--- config.mk ---
export PLATFORM = asap7
export DESIGN_NAME = alu_mc
export DESIGN_NICKNAME = d
export VERILOG_FILES = /design/src/rtl/alu_mc_pkg.sv /design/src/rtl/alu_mc_iter.sv /design/src/rtl/alu_mc.sv
export SDC_FILE = /design/constraint.sdc
export NUM_CORES = 1
export LEC_CHECK = 0
export ABC_CLOCK_PERIOD_IN_PS = 430
export BUFFER_PORTS_ARGS = -buffer_cell BUFx4_ASAP7_75t_R
export CAP_MARGIN = 30
export CORE_MARGIN = 1.2
export CORE_UTILIZATION = 42
export CORNER = BC
export DETAILED_ROUTE_END_ITERATION = 16
export GPL_ROUTABILITY_DRIVEN = 0
export PLACE_DENSITY = 0.74
export REMOVE_ABC_BUFFERS = 1
export SKIP_CTS_REPAIR_TIMING = 1
export SLEW_MARGIN = 5
export SYNTH_ARGS = -nofsm -noshare
export SYNTH_HDL_FRONTEND = slang
export SYNTH_HIERARCHICAL = 1
export SYNTH_MINIMUM_KEEP_SIZE = 0
export SYNTH_SLANG_ARGS = --single-unit
--- constraint.sdc ---
# times in ps, capacitances in fF
create_clock -name clk -period 430 [get_ports clk]
set_clock_uncertainty 15 [all_clocks]
set_input_delay 129 -clock clk [delete_from_list [all_inputs] [get_ports clk]]
set_output_delay 129 -clock clk [all_outputs]
set_load 3 [all_outputs]
--- src/rtl/alu_mc_pkg.sv ---
// Shared funct codes and FSM state encoding for the multi-cycle ALU.
package alu_mc_pkg;

  localparam logic [5:0] FN_ADD   = 6'b001001;
  localparam logic [5:0] FN_SUB   = 6'b001010;
  localparam logic [5:0] FN_SLL   = 6'b100001;
  localparam logic [5:0] FN_SRL   = 6'b100010;
  localparam logic [5:0] FN_OR    = 6'b100101;
  localparam logic [5:0] FN_AND   = 6'b100100;
  localparam logic [5:0] FN_SLT   = 6'b101010;
  localparam logic [5:0] FN_MULTU = 6'b011001;
  localparam logic [5:0] FN_DIVU  = 6'b011011;

  typedef enum logic [1:0] {
    IDLE = 2'd0,
    MUL  = 2'd1,
    DIV  = 2'd2,
    DONE = 2'd3
  } state_t;

endpackage

--- src/rtl/alu_mc_iter.sv ---
// Iterative engine: shift-add multiply, and restoring divide when ALU_MC_DIVU_EN is defined.
// One bit per cycle for WIDTH cycles; o_lo/o_hi carry the value of the step in progress.
module alu_mc_iter #(
  parameter int WIDTH = 32
) (
  input  logic             clk,
  input  logic             rst,
  input  logic             i_start,
`ifdef ALU_MC_DIVU_EN
  input  logic             i_div,
`endif
  input  logic [WIDTH-1:0] i_a,
  input  logic [WIDTH-1:0] i_b,
  output logic             o_busy,
  output logic             o_done,
  output logic [WIDTH-1:0] o_lo,
  output logic [WIDTH-1:0] o_hi
);

  localparam int SHW = $clog2(WIDTH);
  localparam logic [SHW-1:0] LAST = SHW'(WIDTH - 1);

  logic             r_busy;
  logic [SHW-1:0]   r_cnt;
  logic [WIDTH-1:0] r_b;
  logic [WIDTH-1:0] r_hi;
  logic [WIDTH-1:0] r_lo;
  logic [WIDTH:0]   w_sum;
  logic [WIDTH-1:0] w_hi_nxt;
  logic [WIDTH-1:0] w_lo_nxt;

  // Multiply: {hi,lo} starts as {0,multiplier}; add multiplicand into hi, then shift right.
  assign w_sum = {1'b0, r_hi} + {1'b0, r_b & {WIDTH{r_lo[0]}}};

`ifdef ALU_MC_DIVU_EN
  logic           r_div;
  logic [WIDTH:0] w_rem_sh;
  logic [WIDTH:0] w_diff;

  // Divide: hi is the partial remainder, lo shifts the dividend out and quotient bits in.
  assign w_rem_sh = {r_hi, r_lo[WIDTH-1]};
  assign w_diff   = w_rem_sh - {1'b0, r_b};

  always_comb begin
    w_hi_nxt = w_sum[WIDTH:1];
    w_lo_nxt = {w_sum[0], r_lo[WIDTH-1:1]};
    if (r_div) begin
      if (w_diff[WIDTH]) begin
        w_hi_nxt = w_rem_sh[WIDTH-1:0];
        w_lo_nxt = {r_lo[WIDTH-2:0], 1'b0};
      end else begin
        w_hi_nxt = w_diff[WIDTH-1:0];
        w_lo_nxt = {r_lo[WIDTH-2:0], 1'b1};
      end
    end
  end
`else
  assign w_hi_nxt = w_sum[WIDTH:1];
  assign w_lo_nxt = {w_sum[0], r_lo[WIDTH-1:1]};
`endif

  always_ff @(posedge clk or posedge rst) begin
    if (rst) begin
      r_busy <= 1'b0;
      r_cnt  <= '0;
      r_b    <= '0;
      r_hi   <= '0;
      r_lo   <= '0;
`ifdef ALU_MC_DIVU_EN
      r_div  <= 1'b0;
`endif
    end else if (i_start) begin
      r_busy <= 1'b1;
      r_cnt  <= '0;
      r_b    <= i_b;
      r_hi   <= '0;
      r_lo   <= i_a;
`ifdef ALU_MC_DIVU_EN
      r_div  <= i_div;
`endif
    end else if (r_busy) begin
      r_hi  <= w_hi_nxt;
      r_lo  <= w_lo_nxt;
      r_cnt <= r_cnt + SHW'(1);
      if (r_cnt == LAST) r_busy <= 1'b0;
    end
  end

  assign o_busy = r_busy;
  assign o_done = r_busy && (r_cnt == LAST);
  assign o_lo   = w_lo_nxt;
  assign o_hi   = w_hi_nxt;

endmodule

--- src/rtl/alu_mc.sv ---
// Multi-cycle ALU with valid/ready handshakes; DIVU is built in when ALU_MC_DIVU_EN is defined.
// Handshake: a transfer happens on a rising edge where valid && ready; in_ready only in IDLE, out_valid only in DONE.
module alu_mc
  import alu_mc_pkg::*;
#(
  parameter  int WIDTH = 32,
  localparam int SHW   = $clog2(WIDTH)
) (
  input  logic             clk,
  input  logic             rst,
  input  logic             in_valid,
  output logic             in_ready,
  input  logic [WIDTH-1:0] in1,
  input  logic [WIDTH-1:0] in2,
  input  logic [SHW-1:0]   shamt,
  input  logic [5:0]       funct,
  output logic             out_valid,
  input  logic             out_ready,
  output logic [WIDTH-1:0] result,
  output logic [WIDTH-1:0] result_hi,
  output logic             illegal,
  output state_t           o_dbg_state
);

  state_t           r_state;
  state_t           w_state_nxt;
  logic             w_start;
  logic [WIDTH-1:0] w_alu_res;
  logic             w_alu_ill;
  logic             w_iter_busy;
  logic             w_iter_done;
  logic [WIDTH-1:0] w_iter_lo;
  logic [WIDTH-1:0] w_iter_hi;
  logic [WIDTH-1:0] r_result;
  logic [WIDTH-1:0] r_result_hi;
  logic             r_illegal;
`ifdef ALU_MC_DIVU_EN
  logic             w_div;
`endif

  always_comb begin
    w_alu_res = '0;
    w_alu_ill = 1'b0;
    case (funct)
      FN_ADD:  w_alu_res = in1 + in2;
      FN_SUB:  w_alu_res = in1 - in2;
      FN_SLL:  w_alu_res = in1 << shamt;
      FN_SRL:  w_alu_res = in1 >> shamt;
      FN_OR:   w_alu_res = in1 | in2;
      FN_AND:  w_alu_res = in1 & in2;
      FN_SLT:  w_alu_res = {{(WIDTH-1){1'b0}}, ($signed(in1) < $signed(in2))};
      default: w_alu_ill = 1'b1;
    endcase
  end

  always_comb begin
    w_state_nxt = r_state;
    w_start     = 1'b0;
`ifdef ALU_MC_DIVU_EN
    w_div       = 1'b0;
`endif
    case (r_state)
      IDLE: begin
        if (in_valid) begin
          if (funct == FN_MULTU) begin
            w_start     = 1'b1;
            w_state_nxt = MUL;
`ifdef ALU_MC_DIVU_EN
          end else if (funct == FN_DIVU) begin
            w_start     = 1'b1;
            w_div       = 1'b1;
            w_state_nxt = DIV;
`endif
          end else begin
            w_state_nxt = DONE;
          end
        end
      end
      // An idle engine here would mean a lost operation; fall back to IDLE rather than hang.
      MUL: begin
        if (w_iter_done)       w_state_nxt = DONE;
        else if (!w_iter_busy) w_state_nxt = IDLE;
      end
`ifdef ALU_MC_DIVU_EN
      DIV: begin
        if (w_iter_done)       w_state_nxt = DONE;
        else if (!w_iter_busy) w_state_nxt = IDLE;
      end
`endif
      DONE: begin
        if (out_ready) w_state_nxt = IDLE;
      end
      default: w_state_nxt = IDLE;
    endcase
  end

  always_ff @(posedge clk or posedge rst) begin
    if (rst) r_state <= IDLE;
    else     r_state <= w_state_nxt;
  end

  // Output registers only change when a new result lands, so they hold through DONE and beyond.
  always_ff @(posedge clk or posedge rst) begin
    if (rst) begin
      r_result    <= '0;
      r_result_hi <= '0;
      r_illegal   <= 1'b0;
    end else if (r_state == IDLE && in_valid && !w_start) begin
      r_result    <= w_alu_res;
      r_result_hi <= '0;
      r_illegal   <= w_alu_ill;
    end else if (r_state != IDLE && r_state != DONE && w_iter_done) begin
      r_result    <= w_iter_lo;
      r_result_hi <= w_iter_hi;
      r_illegal   <= 1'b0;
    end
  end

  alu_mc_iter #(.WIDTH(WIDTH)) u_iter (
    .clk     (clk),
    .rst     (rst),
    .i_start (w_start),
`ifdef ALU_MC_DIVU_EN
    .i_div   (w_div),
`endif
    .i_a     (in1),
    .i_b     (in2),
    .o_busy  (w_iter_busy),
    .o_done  (w_iter_done),
    .o_lo    (w_iter_lo),
    .o_hi    (w_iter_hi)
  );

  assign in_ready    = (r_state == IDLE);
  assign out_valid   = (r_state == DONE);
  assign result      = r_result;
  assign result_hi   = r_result_hi;
  assign illegal     = r_illegal;
  assign o_dbg_state = r_state;

endmodule

==> results of run 1 <==
==> stage by stage <==
step	TNS (ps)	setup slack [ps]	area (µm²)	total power [µW]	hold WS [ps]
after global placement	-78.8	-41.3	353	4980	23.4
after floorplan	-24506	-223	307	4370	21.9
after detailed placement	-84.7	-43.7	353	5000	23.4
final	0	10.2	361	5730	23.5
after CTS	0	15.3	361	5710	23.6
after global routing	0	5.55	361	5900	24.6
==> registers in the layout, indices dropped and copies added, names as in the netlist <==
register / count
o_dbg_state: 2
result_hi: 32
u_iter/r_lo: 32
u_iter/o_busy: 1
u_iter/r_cnt: 5
result: 32
u_iter/r_b: 32
illegal: 1
u_iter/r_hi: 32
==> how the worst min path moves through the flow <==
stage	slack, ps	endpoint	cells past startpoint
5_1_grt	25	result[6]	1
6_report	23	result[6]	1
3_5_place_dp	23	result[6]	1
2_1_floorplan	22	result[6]	1
3_3_place_gp	23	result[6]	1
4_1_cts	24	result[6]	1
==> power breakdown <==
group	internal (µW)	leakage (µW)	switching [µW]
Clock	416	0.00688	294
Sequential	840	0.0198	260
Combinational	2050	0.201	1870
Total	3310	0.227	2420
==> synth_stat cells (4+ instances only) <==
| library cell | n | area share [%] |
|---|---|---|
| AND2x2 | 169 | 4.6 |
| AND3x1 | 77 | 2.1 |
| AND4x1 | 21 | 0.67 |
| AND5x1 | 10 | 0.36 |
| AO211x2 | 7 | 0.51 |
| AO21x1 | 291 | 8.0 |
| AO221x1 | 44 | 2.0 |
| AO22x1 | 21 | 0.86 |
| AO31x2 | 21 | 1.5 |
| AO32x1 | 46 | 1.7 |
| AOI211x1 | 30 | 1.6 |
| AOI21x1 | 51 | 1.9 |
| AOI221x1 | 7 | 0.45 |
| BUFx2 | 223 | 5.1 |
| BUFx3 | 22 | 0.60 |
| BUFx6f | 4 | 0.18 |
| DFFASRHQNx1 | 169 | 20 |
| FAx1 | 4 | 0.26 |
| INVx1 | 247 | 3.4 |
| MAJx2 | 89 | 3.7 |
| NAND2x1 | 178 | 4.9 |
| NAND3x1 | 6 | 0.30 |
| NOR2x1 | 95 | 2.6 |
| NOR3x1 | 11 | 0.55 |
| OA211x2 | 228 | 8.3 |
| OA21x2 | 122 | 3.9 |
| OA22x2 | 8 | 0.36 |
| OA31x2 | 10 | 0.68 |
| OA33x2 | 4 | 0.18 |
| OAI21x1 | 47 | 1.7 |
| OAI22x1 | 21 | 0.96 |
| OR2x2 | 73 | 2.0 |
| OR3x1 | 102 | 2.8 |
| OR4x1 | 32 | 1.0 |
| OR5x1 | 6 | 0.22 |
| XNOR2x2 | 112 | 5.6 |
| XOR2x2 | 62 | 3.1 |
==> critical path: cells and delay by family <==
kind / cells / cell delay (ps)
compound gates: 4 / 81
xor+xnor: 1 / 24
fa+ha+maj: 3 / 70
buf+inv: 1 / 20
simple gates: 6 / 126
==> cell families (layout without fill, tap and decap cells) <==
family,Yosys count,count (layout)
and+or+nand+nor,784,784
other,2,169
AOI/OAI and AO/OA,969,969
DFF,169,169
buffers and inverters,504,674
adders and majority gates,93,93
xor gates and xnor gates,178,178
==> area by class of cell <==
class / instances / area share, %
multi-input cells: 2024 / 62.2
inverters: 249 / 3.04
well taps: 253 / 2.04
flip-flops and latches: 169 / 17.7
repair buffers: 393 / 10.5
tie cells: 169 / 2.05
clock buffers: 21 / 1.64
clock inverters: 11 / 0.739
==> layout by cell type, fill, tap and decap left out, types with 7 or more instances in the layout <==
cell type and count:
BUFx4 147, OA22x2 8, AO221x1 44, AOI21x1 51
OAI22x1 21, AOI211x1 30, AO31x2 21, AO21x1 291
BUFx3 221, XNOR2x2 112, OR3x1 102, INVx1 244
AND3x1 77, AND2x2 169, MAJx2 89, OA21x2 122
DFFASRHQNx1 169, OR2x2 73, AO32x1 46, OR4x1 32
NAND2x1 178, XOR2x2 62, OA211x2 228, AOI221x1 7
BUFx6f 25, AND4x1 21, TIEHIx1 169, AO211x2 7
AND5x1 10, NOR3x1 11, OA31x2 10, NOR2x1 95
AO22x1 21, BUFx16f 16, OAI21x1 47
==> layer usage <==
layer  vias up  global-route usage [%]  wire (µm)
M3        2267                    26.7       4860
M7           -                  0.0866         12
M6           4                       0          5
M2       15400                    28.6       3160
M1       10100                       -          -
M4         238                    3.33       1360
M5           8                    2.99        333
==> results.md, run 1 <==
* Chip width at 30.0 µm
* Tot GR Track Use at 12.7%
* Share of cells above drive strength 1 at 44.4%
* Unique cell type count in the Yosys netlist at 55
* Asr flop ratio synth at 100%
* Crit path kind: in2reg
* Largest stage delay, worst path at 29 ps
* Simple-gate share of the synthesized area at 22.3%
* Mapped Avg Cell Area at 0.118 µm²
* Netlist Area Pre-Place at 320 µm²
* Final HPWL DP at 8010 µm
* Endpoints failing setup at 0
* RR Startpoint: u_iter/r_hi[0]
* WP data arrival at 458 ps
* Vias per inst at 8.50
* Fill cell count at 3972
* Register area share after synthesis at 20.0%
* Worst reg-to-reg path cell count at 11
* Tcrit/Tclk final at 97.6%
* Synth Instances at 2699
* Adder-cell share of the synthesized area at 3.91%
* Area used by multi-input combinational logic at 225 µm²
* Max Slew Vio Count at 0
* R2R Path End: result_hi[29]
* Latest clock arrival within the worst-skew pair at 66 ps
* Peak Freq at 2380 MHz
* Clock Path Buffers at 2
* WL/cell at 2.96 µm
* Leakage at 0.227 µW
* Hold wc startpoint: result[6]
* Vias in the first global route at 23800
* Syn-to-layout area delta at 12.9%
* Largest family of logic cells by synthesized area: compound AO/OA/AOI/OAI gates
* Post-placement cell count at 3257
* Num CTS Buffers at 17
* Xor and xnor fraction of the mapped netlist area at 8.95%
* Initial Util at 42.6%
* Hold Violations, Final at 0
* Primary FF master, synth: DFFASRHQNx1
* Ys Warns at 33
* Buffers on Ports at 147
* CORE AREA at 751 µm²
* DRC viols at 0
* Largest net degree at the start of global routing at 75
* Required time of the critical path at 468 ps
* Sink Count at 169
* Die height at 30.0 µm
* Iter 0 DRT Violations at 964
* Post-DRT Antenna Nets at 0
* DRT Pass-1 Iters at 5
* Max-Cap Viols at 0
* Wirelength, routed at 9730 µm
* Reg-to-reg slack, setup at 50 ps
* CTS H-tree lvls at 4
* Crit Path Max Fanout at 7
* Worst VDD drop at 6930 µV
* Status: finished, final reports clean
* RSZ-0062 raised after global routing: false
* Final Net Count at 3106
* First-pass GRT wire length at 14100 µm
* Final cell count without fillers at 3289
* #FFs+latches synth at 169
* Min-delay worst type: reg2reg
* Crit. End Element: flop
* FP Rows at 101
* Compound-gate portion of the synthesized area at 35.2%
* # diodes at 0
* CP Launch Point: in2[11]
* Via count at 28000
* Crit start category: input port
* Root buffer selected by CTS: BUFx8
* Overflow after GRT at 0
* Final core occ at 48.1%
* Worst Tran Pin Value at 214 ps
* Die ar. at 900 µm²
* Boundary Pins at 148
* PwrDens at 15900 nW/µm²
* CP Cell Sequence: BUFx4 -> XOR2x2 -> OR2x2 -> OR4x1 -> AO21x1 -> AND3x1 -> OR3x1 -> AND2x2 -> MAJx2 -> MAJx2 -> FAx1 -> AO221x1 -> OR4x1 -> AO32x1 -> AO21x1
* CTS clock-pin slew for the worst setup and hold paths at 12 ps
* Crit path time final at 420 ps
* Slew HR at 33.1%
* Setup crit end: result[31]
* Register area at 64.1 µm²
* CTS tree: done
* CP max-delay cell: FAx1
Note: power is estimated with default switching activity, not from simulation.
==> run 2, diff against run 1 <==
- CORE_UTILIZATION: 42 -> 57
- PLACE_DENSITY: 0.74 -> 0.91
==> run 2 against run 1 <==
Effect of this change: via count increased by 2.5%; register-to-register slack got worse by 12 ps; clock power about the same; final cell count decreased by 3.3%; setup slack got worse by 3.3 ps; first-iteration DRC count increased by 9.2%; power increased by 0.29%; critical path type unchanged; non-clock buffer count decreased by 29; global-route usage increased by 3.5 points; combinational power about the same; fmax decreased by 0.78%; wire length decreased by 3.9%.
==> results.md, run 2 (synthesis results as in run 1) <==
* FP Rows at 87 (was 101)
* CTS clock-pin slew for the worst setup and hold paths at 12 ps (about the same)
* Required time of the critical path at 468 ps (about the same)
* Chip width at 26.1 µm (was 30.0 µm)
* WP data arrival at 461 ps (was 458 ps)
* Final HPWL DP at 7460 µm (was 8010 µm)
* Root buffer selected by CTS: BUFx8 (unchanged)
* Peak Freq at 2360 MHz (was 2380 MHz)
* RR Startpoint: u_iter/r_lo[0] (was u_iter/r_hi[0])
* Num CTS Buffers at 17 (unchanged)
* Hold Violations, Final at 0 (unchanged)
* Sink Count at 169 (unchanged)
* Max Slew Vio Count at 0 (unchanged)
* Wirelength, routed at 9350 µm (was 9730 µm)
* Pint at 3300 µW (was 3310 µW)
* Largest net degree at the start of global routing at 75 (unchanged)
* # diodes at 0 (unchanged)
* Crit Path Max Fanout at 3 (was 7)
* Leakage at 0.225 µW (was 0.227 µW)
* RSZ-0062 raised after global routing: false (unchanged)
* Dpl cell area at 348 µm² (was 353 µm²)
* Die height at 26.1 µm (was 30.0 µm)
* Slew HR at 45.9% (was 33.1%)
* Tot GR Track Use at 16.2% (was 12.7%)
* CP top delay family: simple AND/OR/NAND/NOR gates (unchanged)
* CORE AREA at 554 µm² (was 751 µm²)
* Commonest cells after routing, fill and taps aside: AO21x1, INVx1, OA211x2 (unchanged)
* CP Cell Sequence: BUFx4 -> XOR2x2 -> OR2x4 -> OR4x1 -> AO21x1 -> AND3x1 -> OR3x1 -> AND2x2 -> MAJx2 -> MAJx2 -> FAx1 -> AO221x1 -> OR4x1 -> AO32x1 -> AO21x1 (was BUFx4 -> XOR2x2 -> OR2x2 -> OR4x1 -> AO21x1 -> AND3x1 -> OR3x1 -> AND2x2 -> MAJx2 -> MAJx2 -> FAx1 -> AO221x1 -> OR4x1 -> AO32x1 -> AO21x1)
* Worst Tran Pin Value at 173 ps (was 214 ps)
* Largest stage delay, worst path at 27 ps (was 29 ps)
* Crit path kind: in2reg (unchanged)
* DRT Pass-1 Iters at 5 (unchanged)
* Max-Cap Viols at 0 (unchanged)
* Latest clock arrival within the worst-skew pair at 69 ps (was 66 ps)
* Syn-to-layout area delta at 11.3% (was 12.9%)
* Overflow after GRT at 0 (unchanged)
* Initial Util at 57.7% (was 42.6%)
* Endpoints failing setup at 0 (unchanged)
* CTS tree: done (unchanged)
* Buffers on Ports at 147 (unchanged)
* Commonest non-fill, non-tap cell in the layout: AO21x1 (unchanged)
* PwrDens at 16100 nW/µm² (was 15900 nW/µm²)
* CP Buf/Inv Count at 1 (unchanged)
* Uppermost layer routed: M7 (unchanged)
* Psw at 2450 µW (was 2420 µW)
* Dpl ws at -48.3 ps (was -43.7 ps)
* Crit start category: input port (unchanged)
* Hold wc startpoint: result[6] (unchanged)
* Wire length on M2 at 2550 µm (was 3160 µm)
* Design area at 356 µm² (was 361 µm²)
* Iter 0 DRT Violations at 1053 (was 964)
* Worst Slack Setup Final at 6.92 ps (was 10.2 ps)
* CP Launch Point: in2[10] (was in2[11])
* Vias per inst at 9.01 (was 8.50)
* Clock share of power at 12.4% (about the same)
* Logic gate share of total power at 68.5% (was 68.4%)
* First-pass GRT wire length at 13800 µm (was 14100 µm)
* Tcrit/Tclk final at 98.4% (was 97.6%)
* Vias in the first global route at 25100 (was 23800)
* M3 wire len at 4710 µm (was 4860 µm)
* Wire length on M4 at 1510 µm (was 1360 µm)
* Final setup TNS at 0 ps (unchanged)
* Crit. End Element: flop (unchanged)
* DRC viols at 0 (unchanged)
* Sw Ratio at 42.6% (was 42.2%)
* Status: finished, final reports clean (unchanged)
* CP max-delay cell: FAx1 (unchanged)
* WL/cell at 2.94 µm (was 2.96 µm)
* CTS H-tree lvls at 4 (unchanged)
* Reg power frac at 19.2% (about the same)
* Post-DRT Antenna Nets at 0 (unchanged)
* Clock Path Buffers at 2 (unchanged)
* Via count at 28700 (was 28000)
* Die ar. at 680 µm² (was 900 µm²)
* Final core occ at 64.2% (was 48.1%)
* Worst VDD drop at 5540 µV (was 6930 µV)
* Power Total at 5750 µW (was 5730 µW)
* Final Net Count at 3077 (was 3106)
* Min-delay worst type: reg2reg (unchanged)
* Crit path time final at 423 ps (was 420 ps)
* Boundary Pins at 148 (unchanged)
* Share of cells above drive strength 1 at 43.9% (was 44.4%)
## run 2: changes by cell type in the layout (fill, tap and decap cells not counted), sizes merged
cell | before | now
BUF | 414 | 384
CKINVDC | 7 | 5
INV | 253 | 256
## run 2: worst paths after layout
| check | end | slack [ps] | cells after the start |
|---|---|---|---|
| worst max-delay path | result[31] | 7 | 15 |
| worst min-delay path | result[6] | 25 | 1 |
| worst max register to register | result_hi[27] | 38 | 11 |
| worst min register to register | result[6] | 25 | 1 |
| max in group asynchronous | u_iter/r_lo[20] | 230 | 3 |
| min in group asynchronous | u_iter/r_hi[2] | 74 | 2 |
## run 2: through the flow
step	std cells	hold slack, ps
finish	3181	24.5
global route	3181	25.5
CTS	3181	24.3
detailed placement	3149	23.8
global placement	3149	23.3
floorplan	2611	21.9
## run 2: layout make-up
class / instances / area, µm²
clock buffers: 20 / 5.85
clock inverters: 12 / 2.32
fillers: 2558 / 198
inverters: 249 / 11.0
multi-input cells: 2024 / 225
flip-flops and latches: 169 / 64.1
well taps: 174 / 5.07
tie cells: 169 / 7.39
repair buffers: 364 / 35.5
## run 2: power by group through the flow
stage | Clock (µW) | Combinational, µW | Sequential, µW
3_5_place_dp | 0 | 3870 | 1110
3_3_place_gp | 0 | 3810 | 1100
2_1_floorplan | 0 | 3220 | 1140
5_1_grt | 733 | 4040 | 1110
4_1_cts | 720 | 3890 | 1100
6_report | 711 | 3930 | 1100
## run 2: metal layers
metal | track usage (%) | up-vias
M4 | 5.69 | 442
M6 | 0.173 | 6
M1 | - | 9996
M2 | 32.3 | 15100
M3 | 34.7 | 3139
M7 | 0.280 | -
M5 | 5.59 | 26
